## config.mk

```make
export PLATFORM = ihp-sg13g2
export DESIGN_NAME = mdu_divider
export DESIGN_NICKNAME = d
export VERILOG_FILES = /design/src/rtl/mdu_divider.sv
export SDC_FILE = /design/constraint.sdc
export NUM_CORES = 1
export LEC_CHECK = 0
export BUFFER_PORTS_ARGS = -buffer_cell sg13g2_buf_1
export CAP_MARGIN = 0
export CELL_PAD_IN_SITES_DETAIL_PLACEMENT = 1
export CELL_PAD_IN_SITES_GLOBAL_PLACEMENT = 1
export CORE_MARGIN = 24
export CORE_UTILIZATION = 48
export DETAILED_ROUTE_END_ITERATION = 10
export PLACE_DENSITY_LB_ADDON = 0.05
export SETUP_SLACK_MARGIN = 0.2
export SYNTH_ARGS = -nofsm -noshare
export SYNTH_HDL_FRONTEND = slang
export SYNTH_SLANG_ARGS = --single-unit
```

## constraint.sdc

```tcl
create_clock -name CLK -period 3.1 [get_ports CLK]
set_input_delay 0.62 -clock CLK [delete_from_list [all_inputs] [get_ports CLK]]
set_output_delay 0.62 -clock CLK [all_outputs]
set_load 0.05 [all_outputs]
```

## src/rtl/mdu_divider.sv

```systemverilog
// -----------------------------------------------------------------------------
// mdu_divider
//   Iterative radix-2 restoring divider for RV32M DIV/DIVU/REM/REMU.
//   It works on operand magnitudes and fixes the signs on the final edge.
//   Divide-by-zero and signed overflow skip the iteration through a FAST
//   state and finish one edge after accept.
//
//   Optional build macro: MDU_DIV_EARLY_OUT_EN
//     When it is defined, a request whose dividend magnitude is below its
//     divisor magnitude also takes the FAST path. That path returns
//     quotient 0 and remainder = DATA1.
//
// Ports
//   CLK     : clock, rising edge
//   RESET   : synchronous active-high reset
//   START   : request valid, sampled only in IDLE
//   SELECT  : operation code (SEL_DIV / SEL_DIVU / SEL_REM / SEL_REMU)
//   DATA1   : dividend
//   DATA2   : divisor
//   BUSY    : request in flight (state != IDLE)
//   DONE    : one-cycle pulse, RESULT valid
//   RESULT  : quotient or remainder, held until the next DONE
// -----------------------------------------------------------------------------
module mdu_divider #(
  parameter int          WIDTH    = 32,
  parameter logic [4:0]  SEL_DIV  = 5'b01101,
  parameter logic [4:0]  SEL_DIVU = 5'b01110,
  parameter logic [4:0]  SEL_REM  = 5'b01111,
  parameter logic [4:0]  SEL_REMU = 5'b10000
) (
  input  logic             CLK,
  input  logic             RESET,
  input  logic             START,
  input  logic [4:0]       SELECT,
  input  logic [WIDTH-1:0] DATA1,
  input  logic [WIDTH-1:0] DATA2,
  output logic             BUSY,
  output logic             DONE,
  output logic [WIDTH-1:0] RESULT
);

  localparam int CW = $clog2(WIDTH);

  localparam logic [1:0] ST_IDLE = 2'b00;
  localparam logic [1:0] ST_CALC = 2'b01;
  localparam logic [1:0] ST_FAST = 2'b10;

  logic [1:0]       state_q,   state_d;
  logic [CW-1:0]    cnt_q,     cnt_d;
  logic             fin_q,     fin_d;      // all quotient bits produced
  logic [WIDTH-1:0] quo_q,     quo_d;      // dividend shifts out, quotient shifts in
  logic [WIDTH-1:0] rem_q,     rem_d;
  logic [WIDTH-1:0] dvs_q,     dvs_d;      // divisor magnitude
  logic             is_rem_q,  is_rem_d;
  logic             neg_quo_q, neg_quo_d;
  logic             neg_rem_q, neg_rem_d;
  logic [WIDTH-1:0] result_q,  result_d;
  logic             done_q,    done_d;

  // ---------------------------------------------------------------------------
  // Request decode (used only in IDLE)
  // ---------------------------------------------------------------------------
  logic             sel_valid, sel_signed, sel_rem;
  logic [WIDTH-1:0] a_mag, b_mag;
  logic             div_zero, sgn_ovf, take_fast;
  logic [WIDTH-1:0] fast_res;

  always_comb begin
    sel_valid  = (SELECT == SEL_DIV) || (SELECT == SEL_DIVU) ||
                 (SELECT == SEL_REM) || (SELECT == SEL_REMU);
    sel_signed = (SELECT == SEL_DIV) || (SELECT == SEL_REM);
    sel_rem    = (SELECT == SEL_REM) || (SELECT == SEL_REMU);

    // The most negative value maps to itself here. That is still the correct
    // magnitude when it is read as an unsigned number.
    a_mag = (sel_signed && DATA1[WIDTH-1]) ? (~DATA1 + 1'b1) : DATA1;
    b_mag = (sel_signed && DATA2[WIDTH-1]) ? (~DATA2 + 1'b1) : DATA2;

    div_zero = (DATA2 == '0);
    sgn_ovf  = sel_signed && (DATA1 == {1'b1, {(WIDTH-1){1'b0}}}) &&
               (DATA2 == '1);

    // FAST results are final values. No sign correction is applied to them.
    if (div_zero) begin
      fast_res = sel_rem ? DATA1 : '1;
    end else if (sgn_ovf) begin
      fast_res = sel_rem ? '0 : DATA1;
    end else begin
      fast_res = sel_rem ? DATA1 : '0;       // early-out: |a| < |b|
    end

`ifdef MDU_DIV_EARLY_OUT_EN
    take_fast = div_zero || sgn_ovf || (a_mag < b_mag);
`else
    take_fast = div_zero || sgn_ovf;
`endif
  end

  // ---------------------------------------------------------------------------
  // One restoring step: shift the next dividend bit into a (WIDTH+1)-bit
  // partial remainder, then subtract the divisor when the result fits.
  // ---------------------------------------------------------------------------
  logic [WIDTH:0]   part_rem;
  logic             ge;
  logic [WIDTH-1:0] sub;

  always_comb begin
    part_rem = {rem_q, quo_q[WIDTH-1]};
    ge       = (part_rem >= {1'b0, dvs_q});
    // After a successful subtract the remainder is below the divisor, so it
    // fits in WIDTH bits.
    sub      = WIDTH'(part_rem - {1'b0, dvs_q});
  end

  // ---------------------------------------------------------------------------
  // Next-state logic
  // ---------------------------------------------------------------------------
  always_comb begin
    state_d   = state_q;
    cnt_d     = cnt_q;
    fin_d     = fin_q;
    quo_d     = quo_q;
    rem_d     = rem_q;
    dvs_d     = dvs_q;
    is_rem_d  = is_rem_q;
    neg_quo_d = neg_quo_q;
    neg_rem_d = neg_rem_q;
    result_d  = result_q;
    done_d    = 1'b0;

    case (state_q)
      ST_IDLE: begin
        if (START && sel_valid) begin
          is_rem_d  = sel_rem;
          neg_quo_d = sel_signed && (DATA1[WIDTH-1] ^ DATA2[WIDTH-1]);
          neg_rem_d = sel_signed && DATA1[WIDTH-1];
          cnt_d     = '0;
          fin_d     = 1'b0;
          rem_d     = '0;
          dvs_d     = b_mag;
          if (take_fast) begin
            quo_d   = fast_res;
            state_d = ST_FAST;
          end else begin
            quo_d   = a_mag;
            state_d = ST_CALC;
          end
        end
      end

      ST_CALC: begin
        if (fin_q) begin
          // Dedicated edge for sign correction and result load.
          if (is_rem_q) begin
            result_d = neg_rem_q ? (~rem_q + 1'b1) : rem_q;
          end else begin
            result_d = neg_quo_q ? (~quo_q + 1'b1) : quo_q;
          end
          done_d  = 1'b1;
          state_d = ST_IDLE;
        end else begin
          quo_d = {quo_q[WIDTH-2:0], ge};
          rem_d = ge ? sub : part_rem[WIDTH-1:0];
          if (cnt_q == CW'(WIDTH-1)) begin
            fin_d = 1'b1;
          end else begin
            cnt_d = cnt_q + 1'b1;
          end
        end
      end

      ST_FAST: begin
        result_d = quo_q;
        done_d   = 1'b1;
        state_d  = ST_IDLE;
      end

      default: begin
        state_d = ST_IDLE;
      end
    endcase
  end

  // ---------------------------------------------------------------------------
  // State registers
  // ---------------------------------------------------------------------------
  always_ff @(posedge CLK) begin
    if (RESET) begin
      state_q   <= ST_IDLE;
      cnt_q     <= '0;
      fin_q     <= 1'b0;
      quo_q     <= '0;
      rem_q     <= '0;
      dvs_q     <= '0;
      is_rem_q  <= 1'b0;
      neg_quo_q <= 1'b0;
      neg_rem_q <= 1'b0;
      result_q  <= '0;
      done_q    <= 1'b0;
    end else begin
      state_q   <= state_d;
      cnt_q     <= cnt_d;
      fin_q     <= fin_d;
      quo_q     <= quo_d;
      rem_q     <= rem_d;
      dvs_q     <= dvs_d;
      is_rem_q  <= is_rem_d;
      neg_quo_q <= neg_quo_d;
      neg_rem_q <= neg_rem_d;
      result_q  <= result_d;
      done_q    <= done_d;
    end
  end

  assign BUSY   = (state_q != ST_IDLE);
  assign DONE   = done_q;
  assign RESULT = result_q;

endmodule

```

==> After elaboration in Yosys (flattened, before gate mapping) <==
Index checks and enable logic that the tools add are counted.
{ "op_classes": {"add_sub_neg": 6, "n_mul": 0, "div": 0, "n_lt_le_gt_ge": 1, "n_eq_ne": 13, "shifts": 0, "mux": 34, "bitwise": 5, "reduce_logical": 23} }
{ "op_table": {"columns": ["op", "n"], "rows": [
  ["32-bit two-way mux", 17],
  ["32-bit case mux with 2 select lines", 3],
  ["32-bit by 1-bit adder with 32-bit output (second input constant)", 4],
  ["32-bit NOT", 4],
  ["32-bit equality test (second input constant)", 2],
  ["33-bit by 32-bit greater-or-equal comparator with 1-bit output", 1],
  ["32-bit zero test", 1],
  ["32-bit subtractor", 1],
  ["5-bit by 4-bit equality test with 1-bit output (second input constant)", 3],
  ["5-bit two-way mux", 3],
  ["5-bit equality test (second input constant)", 2],
  ["5-bit case mux with 2 select lines", 1],
  ["2-bit inequality test (second input constant)", 4],
  ["2-bit AND reduction", 4],
  ["1-bit logical AND", 6],
  ["1-bit logical OR", 6],
  ["2-bit two-way mux", 3],
  ["2-bit nonzero test", 3],
  ["5-bit by 1-bit adder with 5-bit output (second input constant)", 1],
  ["1-bit two-way mux", 4],
  ["1-bit case mux with 2 select lines", 2],
  ["2-bit case mux with 2 select lines", 1],
  ["4-bit AND reduction", 1],
  ["3-bit AND reduction", 1],
  ["4 further kinds", 4]
]} }
{ "totals": {"register_bits": 140, "latch_bits": 0, "mem_bits_rw": 0, "mem_bits_ro": 0, "input_bits": 72, "out_inout_bits": 34, "elab_cells": 93, "memories": 0} }

==> Depth between registers and ports, before layout <==
Gate-level depths: netlist (run 1).
{ "depth": {"ltp_word": 9, "mapped_depth": 17, "mapped_depth_nobuf": 12} }

==> Worst setup path before layout (run 1) <==
OpenSTA, ideal clock, no wires.
{ "synth_timing": {"path_type": "input port to flip-flop", "from": "in DATA1[1]", "to": "reg quo_q[13]", "setup_time_ps": 119, "arrival_ps": 2455, "required_ps": 2981, "slack_ps": 526, "cell_stages": 17, "n_path_buf": 6, "cell_sequence": "buf_4 > or3_1 > or4_1 > or4_1 > buf_2 > or4_1 > buf_1 > nor3_2 > nand4_1 > buf_2 > and2_1 > buf_4 > buf_4 > o21ai_1 > and3_1 > nor4_1 > a21o_1"} }
{ "synth_via": {"elab_chain_cells": 8, "word_cells_on_any_way": 12, "classes_between": "1 x add/sub; 1 x eq/ne; 6 x mux; 1 x bitwise; 3 x reduce/logical"} }
{ "synth_lines": {"columns": ["item", "line_no", "text"], "rows": [
  ["start: declaration", "35", "input logic [WIDTH-1:0] DATA1,"],
  ["parallel branches: the longest is 5 deep, another holds 32-bit by 1-bit adder with 32-bit output", null, null],
  ["32-bit two-way mux (*)", "141", "if (take_fast) begin"],
  ["32-bit two-way mux (*)", "133", "if (START && sel_valid) begin"],
  ["32-bit case mux with 2 select lines (*)", "131", "case (state_q)"],
  ["end signal: assignment", "204", "quo_q <= quo_d;"],
  ["end: declaration", "51", "logic [WIDTH-1:0] quo_q, quo_d;"]
]} }
Mark *: on every way between the ends. The select of a mux whose other input is x is not followed.
A chain may end at the register's enable or synchronous reset.

==> Worst setup path after layout (run 1) <==
{ "layout_timing": {"from": "reg dvs_q[15]", "to": "reg rem_q[3]"} }
{ "layout_via": {"elab_chain_cells": 4} }
{ "layout_lines": {"columns": ["item", "line_no", "text"], "rows": [
  ["start: declaration", "53", "logic [WIDTH-1:0] dvs_q, dvs_d;"],
  ["start signal: assignment", "206", "dvs_q <= dvs_d;"],
  ["33-bit by 32-bit greater-or-equal comparator with 1-bit output", "109", "ge = (part_rem >= {1'b0, dvs_q});"],
  ["32-bit two-way mux", "163", "rem_d = ge ? sub : part_rem[WIDTH-1:0];"],
  ["32-bit two-way mux", "152", "if (fin_q) begin"],
  ["32-bit case mux with 2 select lines", "131", null],
  ["end signal: assignment", "205", "rem_q <= rem_d;"],
  ["end: declaration", "52", "logic [WIDTH-1:0] rem_q, rem_d;"]
]} }
Every way passes these cells. The select of a mux whose other input is x is not followed.

==> run_results.csv, run 1 <==
group,metric,value,unit
logic_synthesis,synth.distinct_cells,43,
worst_setup_path,worst-r2r-setup-slack,0.42,ns
placement,gp_congestion,0.557,
logic_synthesis,seq_area_frac_synth,32.0,%
hold_path,hold_path_depth,2,
sta,maxSlewHeadroom,77.1,%
worst_setup_path,startpoint_type,"flop",
placement,place_inst,1834,
global_routing,grt_max_degree,17,
logic_synthesis,netlist_area,21400,um2
global_routing,antenna_found_initial,0,
layout,drive_gt1_share,4.54,%
status,status,"finished with violations",
clocking,numCtsBuffers,49,
route,vias,11700,
sta,grt_setup_unrepaired,"false",
layout,syn_to_final_growth,11.9,%
worst_setup_path,cp_top_family,"compound AO/OA/AOI/OAI gates",
sta,tns,0,ns
worst_setup_path,cp.required,3.33,ns
clocking,cts.hold.buffers_added,0,
pwr,p_switching,1.26,mW
status,violations,"max-fanout violations",
route,drc,0,
route,wl_per_cell,29.4,um
route,routed_via_density,6.18,
clocking,path_clk_slew,0.03,ns
floorplanning,die_area,67200,um2
layout,n_fill_cell,3220,
logic_synthesis,avgSynthCellArea,13.1,um2
layout,nNetsFinal,1958,
global_routing,grt_pass1_vias,12300,
worst_setup_path,cp_num_buf_inv,1,
worst_setup_path,cp_slowest_cell,"or4_1",
sta,fmax,0.373,GHz
sta,tightest_slew,0.575,ns
worst_setup_path,crit_type,"flop to flop",
logic_synthesis,synth.area.top_cells,"dfrbpq_1, o21ai_1, xnor2_1, nor2_1, nand2_1",
placement,io_buffers,105,
sta,clock_skew,0.0152,ns
floorplanning,core,43800,um2
worst_setup_path,cp_data_arrival_time,2.92,ns
floorplanning,well_tap_count,0,
sta,drv_slew,0,
logic_synthesis,yosysTopAreaCell,"dfrbpq_1",
clocking,cts.path.max_buffers,3,
logic_synthesis,synth_most_common_cell,"nor2_1",
sta,holdWs,0.282,ns
placement,hpwl,45.4,mm
pwr,power.internal,4.36,mW
sta,final_hold_viol_count,0,
global_routing,grtUsagemetal4,0.144,%
floorplanning,placementRows,55,
global_routing,grt_pass1_wl,85.7,mm
logic_synthesis,ys_warn_count,1,
floorplanning,io_pins,106,
hold_path,hold_path_end,"RESULT[31]",
sta,finalSetupViolCount,0,
floorplanning,die-width,259,um
worst_setup_path,ff2ff_path_depth,13,
worst_setup_path,crit_path_end_kind,"flop",
route,drtIter0Drc,686,
layout,layout.cells.non_filler,1896,
layout,fin_util,54.7,%
global_routing,grt.busiest_layer,"Metal2",
worst_setup_path,crit_fanout,8,
worst_setup_path,reg2reg_to,"rem_q[3]",
global_routing,use_metal3,19.0,%
hold_path,hp-start,"RESULT[31]",
pwr,p_leak,1150,nW
floorplanning,die_h,259,um
clocking,cts_sinks,140,
route,routed_wl,55.7,mm
hold_path,hp-class,"flop to flop",
pwr,pwr-share-comb,14.4,%
sta,post-route-min-period,2.68,ns
global_routing,gr-total-overflow,0,
clocking,root_buffer,"buf_8",
logic_synthesis,synth_top_area_share,32.0,%
worst_setup_path,rr_startpoint,"dvs_q[15]",
logic_synthesis,synth_commonest_cells,"nor2_1, nand2_1, o21ai_1",
logic_synthesis,syn_inst,1630,
sta,fin_crit_sh,86.5,%
pwr,power_frac_clock,40.1,%
clocking,h-tree-depth,5,
pwr,p_seq_share,45.5,%
sta,drv_fanout,1,
layout,num_antenna_cells,0,
pwr,netSwitchingFraction,22.4,%
global_routing,grtUsageTotal,11.1,%
floorplanning,initial_core_util,48.9,%
clocking,cts_tree,"done",
worst_setup_path,critPathMaxStageDelay,0.27,ns
logic_synthesis,dominantRegCellSynth,"dfrbpq_1",
route,dr.pass1.iters,5,
logic_synthesis,ys_ff_latch,140,
route,ant_nets,0,
global_routing,use_metal2,25.8,%
pwr,irDropWorstVdd,0.00833,V
run,cap_violations,0,
worst_setup_path,path_cells,"xor2_1 > or4_1 > or4_1 > nor4_2 > a221oi_1 > a21o_2 > a22oi_1 > o21ai_1 > a21o_2 > buf_2 > or2_1 > xor2_1 > o21ai_1",
clocking,clkLatencyLatePin,0.38,ns
pwr,p_per_area,234,nW/um2
per-stage QoR:
step | setup WS (ns) | total power [mW] | area [um2]
6_report | 0.419 | 5.62 | 24000
5_1_grt | 0.185 | 5.81 | 24000
4_1_cts | 0.271 | 5.62 | 24000
3_5_place_dp | 0.210 | 3.37 | 22400
3_3_place_gp | 0.316 | 3.35 | 22400
2_1_floorplan | 0.526 | 3.22 | 22400
state kept, by name, indices dropped and copies added, names as in the netlist:
| register | cells |
|---|---|
| RESULT | 32 |
| dvs_q | 32 |
| quo_q | 32 |
| rem_q | 32 |
| cnt_q | 5 |
| state_q | 2 |
| DONE | 1 |
| fin_q | 1 |
| is_rem_q | 1 |
| neg_quo_q | 1 |
| neg_rem_q | 1 |
worst reg2reg max path, stage by stage (launching register included):
cell and delay (ns):
dfrbpq_1 0.26, xor2_1 0.14, or4_1 0.24, or4_1 0.27, nor4_2 0.15, a221oi_1 0.20, a21o_2 0.25, a22oi_1 0.17
o21ai_1 0.13, a21o_2 0.24, buf_2 0.18, or2_1 0.14, xor2_1 0.10, o21ai_1 0.09
power groups by stage:
stage	clock (mW)	combinational, mW	sequential [mW]
after floorplan	0	0.682	2.54
after global placement	0	0.772	2.57
after detailed placement	0	0.789	2.58
after CTS	2.27	0.795	2.56
after global routing	2.36	0.893	2.56
final	2.25	0.808	2.56
cells by family after synthesis:
family          share of synthesized area (%)
compound gates                           18.3
xor+xnor                                 10.1
buf+inv                                  9.73
other cells                            0.0339
mux                                     0.424
flops                                    32.0
simple gates                             29.4
area by class of cell:
class	count	area, um2	share of cell area [%]
Multi-Input combinational cell	1258	12500	52.0
Tie cell	140	1020	4.24
Clock buffer	49	1500	6.28
Clock inverter	12	65.3	0.273
Inverter	69	377	1.58
Sequential cell	140	6860	28.6
Timing Repair Buffer	228	1680	7.00
layout by cell type (no fill, tap or decap), drive strengths merged:
| cell type | n |
|---|---|
| or2 | 21 |
| nand4 | 26 |
| a21oi | 118 |
| a22oi | 15 |
| or4 | 13 |
| mux2 | 5 |
| a21o | 37 |
| nor2b | 29 |
| xnor2 | 102 |
| and4 | 5 |
| a221oi | 39 |
| o21ai | 180 |
| nor3 | 81 |
| dfrbpq | 140 |
| nand2 | 181 |
| nand2b | 37 |
| inv | 81 |
| tiehi | 140 |
| nor4 | 34 |
| or3 | 13 |
| nand3 | 29 |
| nor2 | 207 |
| nand3b | 13 |
| and3 | 13 |
| and2 | 13 |
| xor2 | 47 |
| buf | 277 |
worst max path at each step:
stage | startpoint | endpoint | slack (ns) | cells after the start
finish | dvs_q[15] | rem_q[3] | 0.42 | 13
global route | dvs_q[0] | rem_q[3] | 0.18 | 13
CTS | dvs_q[0] | rem_q[3] | 0.27 | 13
detailed placement | DATA2[0] | quo_q[25] | 0.21 | 13
global placement | DATA1[1] | quo_q[9] | 0.32 | 14
floorplan | DATA1[1] | quo_q[13] | 0.53 | 17
layer usage:
metal / up-vias / wire length, um
Metal1: 6031 / -
Metal2: 5460 / 27300
Metal3: 225 / 27000
Metal4: 2 / 1390
Metal5: - / 36
what timing repair did:
action	4_1_cts	5_1_grt
setup buffers	0	1
endpoints found under the setup margin	0	17
resized for setup	0	1
Power figures use the tool's default switching activity.
==> run 2, diff against run 1 <==
Settings changed: CORE_MARGIN 24 to 20.
Clock period 3.1 ns to 2.58 ns, I/O delays scaled along.
==> run_results.csv, run 2 (synthesis gave the netlist of run 1 again) <==
group,metric,value,unit
status,status,"finished with violations",
status,violations,"max-fanout violations",
route,routed_wl,57.8,mm
route,drtIter0Drc,759,
global_routing,antenna_found_initial,0,
clocking,root_buffer,"buf_8",
placement,hpwl,46.7,mm
placement,io_buffers,105,
clocking,cts_tree,"done",
sta,drv_fanout,1,
layout,drive_gt1_share,6.49,%
floorplanning,core,43800,um2
sta,finalSetupViolCount,0,
layout,nNetsFinal,2049,
route,wl_per_cell,29.1,um
sta,grt_setup_unrepaired,"true",
clocking,numCtsBuffers,49,
worst_setup_path,crit_type,"flop to flop",
global_routing,grt_pass1_vias,12600,
sta,fin_crit_sh,91.3,%
floorplanning,placementRows,55,
floorplanning,well_tap_count,0,
clocking,path_clk_slew,0.03,ns
placement,dp_slack,-0.141,ns
floorplanning,initial_core_util,48.9,%
hold_path,hp-class,"flop to flop",
floorplanning,io_pins,106,
worst_setup_path,crit_path_end_kind,"flop",
sta,post-route-min-period,2.35,ns
sta,drv_slew,0,
pwr,p_seq_share,44.0,%
layout,fin_util,56.7,%
sta,clock_skew,0.00756,ns
pwr,irDropWorstVdd,0.00607,V
route,routed_via_density,6.13,
pwr,pwr-share-comb,17.3,%
clocking,cts.path.max_buffers,3,
route,drc,0,
floorplanning,die-width,251,um
global_routing,grt_max_degree,17,
sta,tns,0,ns
sta,fmax,0.425,GHz
global_routing,grtUsageTotal,12.0,%
layout,final_common_cell,"buf_1",
worst_setup_path,cp_data_arrival_time,2.60,ns
clocking,cts.hold.buffers_added,0,
placement,place_inst,1881,
pwr,power_frac_clock,38.7,%
run,cap_violations,0,
clocking,clkLatencyLatePin,0.37,ns
floorplanning,die_area,63100,um2
sta,tightest_slew,0.581,ns
layout,layout.cells.non_filler,1987,
clocking,cts_sinks,140,
layout,num_antenna_cells,0,
clocking,h-tree-depth,5,
pwr,netSwitchingFraction,22.5,%
route,vias,12200,
global_routing,grt_pass1_wl,87.7,mm
layout,final_cell_mix,"buf_1, nor2_1, o21ai_1",
worst_setup_path,cp.required,2.83,ns
layout,syn_to_final_growth,16.1,%
route,ant_nets,0,
pwr,power.internal,5.40,mW
worst_setup_path,startpoint_type,"flop",
pwr,p_leak,1090,nW
global_routing,gr-total-overflow,0,
layout,n_fill_cell,3215,
sta,maxSlewHeadroom,76.8,%
pwr,p_total,6.98,mW
pwr,p_per_area,281,nW/um2
sta,layout_setup_ws,0.226,ns
placement,gp_congestion,0.569,
floorplanning,die_h,251,um
route,dr.pass1.iters,5,
sta,final_hold_viol_count,0,
worst_setup_path,crit_fanout,8,
pwr,p_switching,1.57,mW
[run 2: timing repair]
item / in CTS / in global routing
cloned: 0 / 0
gates resized for setup: 5 / 34
endpoints found under the setup margin: 31 / 45
setup buffers: 6 / 39
pin swaps: 11 / 38
[run 2: worst paths after layout]
kind	from	to	slack, ns	cells past startpoint
setup / recovery	rem_q[14]	rem_q[16]	0.23	16
hold / removal	RESULT[27]	RESULT[27]	0.28	2
setup reg to reg	rem_q[14]	rem_q[16]	0.23	16
hold reg to reg	RESULT[27]	RESULT[27]	0.28	2
[run 2: power by group through the flow]
stage | sequential [mW] | clock (mW) | combinational (mW)
floorplan | 3.05 | 0 | 0.822
global placement | 3.09 | 0 | 0.982
detailed placement | 3.09 | 0 | 1.01
CTS | 3.07 | 2.71 | 1.04
global route | 3.07 | 2.83 | 1.31
finish | 3.07 | 2.70 | 1.21
[run 2: area by class of cell]
class                           instances  area, um2  share of cell area, %
Tie cell                              140       1020                   4.09
Clock buffer                           49       1500                   6.05
Multi-Input combinational cell       1258      12500                   50.4
Clock inverter                         12       65.3                  0.263
Timing Repair Buffer                  319       2500                   10.1
Sequential cell                       140       6880                   27.7
Inverter                               69        377                   1.52
[run 2: stage by stage]
stage | area (um2) | hold slack [ns]
2_1_floorplan | 22500 | 0.264
3_3_place_gp | 22800 | 0.271
3_5_place_dp | 22800 | 0.279
4_1_cts | 24400 | 0.286
5_1_grt | 24900 | 0.303
6_report | 24900 | 0.278
[run 2: worst max-delay path, cell delays in order (launching register included)]
cell,delay [ns]
dfrbpq_2,0.20
xor2_1,0.10
or4_1,0.23
or4_1,0.21
nor4_2,0.12
a221oi_1,0.10
buf_2,0.11
a21o_2,0.16
a22oi_1,0.17
buf_1,0.12
nor4_2,0.05
buf_1,0.09
a21oi_2,0.12
buf_4,0.15
nand4_1,0.11
a21o_1,0.14
nand4_1,0.04
[run 2: per-layer routing]
layer   wire [um]  GRT usage, %
Metal5         19             0
Metal4       1640         0.257
Metal3      27100          20.4
Metal2      29000          28.2
==> run 3, diff against run 2 <==
--- a/config.mk
+++ b/config.mk
@@ -13,5 +13,5 @@
 export CORE_UTILIZATION = 48
 export DETAILED_ROUTE_END_ITERATION = 10
-export PLACE_DENSITY_LB_ADDON = 0.05
+export PLACE_DENSITY = 0.83
 export SETUP_SLACK_MARGIN = 0.2
 export SYNTH_ARGS = -nofsm -noshare
==> constraint.sdc (replaced) <==
create_clock -name CLK -period 2.58 [get_ports CLK]
set_input_delay 0.516 -clock CLK [delete_from_list [all_inputs] [get_ports CLK]]
set_output_delay 0.516 -clock CLK [all_outputs]
set_load 0.005 [all_outputs]
==> run_results.csv, run 3 (synthesis gave the netlist of run 1 again) <==
group,metric,value,unit
status,status,"finished with violations",
status,violations,"max-fanout violations",
clocking,cts.hold.buffers_added,0,
clocking,cts_sinks,140,
sta,clock_skew,0.0191,ns
clocking,h-tree-depth,5,
placement,dp_slack,-0.0955,ns
placement,io_buffers,105,
sta,holdWs,0.281,ns
pwr,p_switching,1.58,mW
route,vias,12700,
placement,gp_congestion,0.553,
route,dr.pass1.iters,5,
pwr,power.internal,5.43,mW
global_routing,grtUsageTotal,12.3,%
floorplanning,well_tap_count,0,
layout,multi_input_area,12500,um2
global_routing,grt_max_degree,17,
layout,num_antenna_cells,0,
worst_setup_path,cp_data_arrival_time,2.58,ns
sta,layout_setup_ws,0.212,ns
run,cap_violations,0,
clocking,cts.path.max_buffers,3,
pwr,irDropWorstVdd,0.00552,V
clocking,root_buffer,"buf_8",
global_routing,use_metal3,19.6,%
worst_setup_path,crit_type,"flop to flop",
pwr,p_leak,1080,nW
layout,register_area,6870,um2
global_routing,grtUsagemetal4,0.632,%
floorplanning,die_h,251,um
clocking,clkLatencyLatePin,0.38,ns
global_routing,grt.busiest_layer,"Metal2",
sta,tightest_slew,0.732,ns
placement,hpwl,46.6,mm
layout,syn_to_final_growth,16.2,%
global_routing,antenna_found_initial,0,
sta,drv_fanout,1,
clocking,path_clk_slew,0.02,ns
sta,final_hold_viol_count,0,
route,ant_nets,0,
floorplanning,placementRows,55,
clocking,numCtsBuffers,49,
pwr,power_frac_clock,38.4,%
route,routed_wl,59.7,mm
route,routed_via_density,6.42,
global_routing,grt_pass1_vias,12600,
global_routing,grt_pass1_wl,89.2,mm
pwr,p_seq_share,43.8,%
floorplanning,die-width,251,um
floorplanning,io_pins,106,
clocking,cts_tree,"done",
global_routing,gr-total-overflow,0,
worst_setup_path,startpoint_type,"flop",
hold_path,hp-class,"flop to flop",
worst_setup_path,crit_path_end_kind,"flop",
sta,drv_slew,0,
sta,post-route-min-period,2.37,ns
floorplanning,die_area,63100,um2
sta,maxSlewHeadroom,70.8,%
route,drc,0,
layout,drive_gt1_share,6.58,%
pwr,pwr-share-comb,17.8,%
layout,nNetsFinal,2037,
layout,n_fill_cell,3237,
route,wl_per_cell,30.3,um
global_routing,use_metal2,29.8,%
sta,finalSetupViolCount,0,
floorplanning,initial_core_util,48.9,%
sta,fmax,0.422,GHz
layout,final_common_cell,"buf_1",
worst_setup_path,crit_fanout,5,
pwr,p_per_area,282,nW/um2
layout,final_cell_mix,"buf_1, nor2_1, o21ai_1",
pwr,netSwitchingFraction,22.5,%
sta,grt_setup_unrepaired,"true",
worst_setup_path,cp.required,2.79,ns
route,drtIter0Drc,900,
layout,fin_util,56.8,%
pwr,p_total,7.01,mW
sta,fin_crit_sh,91.8,%
sta,tns,0,ns
floorplanning,core,43800,um2
==> run 3: worst paths after layout <==
| check | startpoint | endpoint | slack, ns | cells past startpoint |
|---|---|---|---|---|
| max | dvs_q[14] | rem_q[26] | 0.21 | 15 |
| min | RESULT[31] | RESULT[31] | 0.28 | 2 |
| max reg2reg | dvs_q[14] | rem_q[26] | 0.21 | 15 |
| min reg2reg | RESULT[31] | RESULT[31] | 0.28 | 2 |
==> run 3: final cells by class <==
| class | count | share of cell area [%] |
|---|---|---|
| Sequential cell | 140 | 27.6 |
| Tie cell | 140 | 4.08 |
| Inverter | 69 | 1.53 |
| Multi-Input combinational cell | 1258 | 50.4 |
| Clock inverter | 12 | 0.263 |
| Timing Repair Buffer | 307 | 10.1 |
| Clock buffer | 49 | 6.05 |
==> run 3: worst max-delay path, stage by stage, from the launching register on <==
cell and delay, ns:
dfrbpq_2 0.20, xor2_1 0.10, or4_1 0.24, or4_1 0.21, nor4_2 0.13, a221oi_1 0.14, a21o_2 0.20, a22oi_1 0.14
buf_1 0.11, o21ai_1 0.11, a21oi_2 0.13, buf_8 0.11, buf_8 0.07, nand2_2 0.05, xnor2_1 0.11, o21ai_1 0.16
==> run 3: metal layers <==
layer	up-vias	wire length [um]
Metal3	457	26600
Metal4	2	2950
Metal2	6030	30200
Metal1	6188	-
Metal5	-	13
==> run 3: metrics by stage <==
step / std cells / area (um2)
after floorplan: 1769 / 22500
after global placement: 1878 / 22800
after detailed placement: 1879 / 22800
after CTS: 1949 / 24400
after global routing: 1975 / 24900
final: 1975 / 24900
==> run 3: timing repair <==
| action | CTS | global route |
|---|---|---|
| pin swaps | 8 | 26 |
| resized for setup | 3 | 42 |
| setup buffers | 9 | 26 |
| setup endpoints to repair | 20 | 41 |
==> run 3: power groups by stage <==
stage,clock network [mW],registers [mW],logic [mW]
detailed placement,0,3.09,0.997
global route,2.82,3.07,1.34
floorplan,0,3.05,0.821
global placement,0,3.09,0.961
CTS,2.70,3.07,1.05
finish,2.69,3.07,1.25
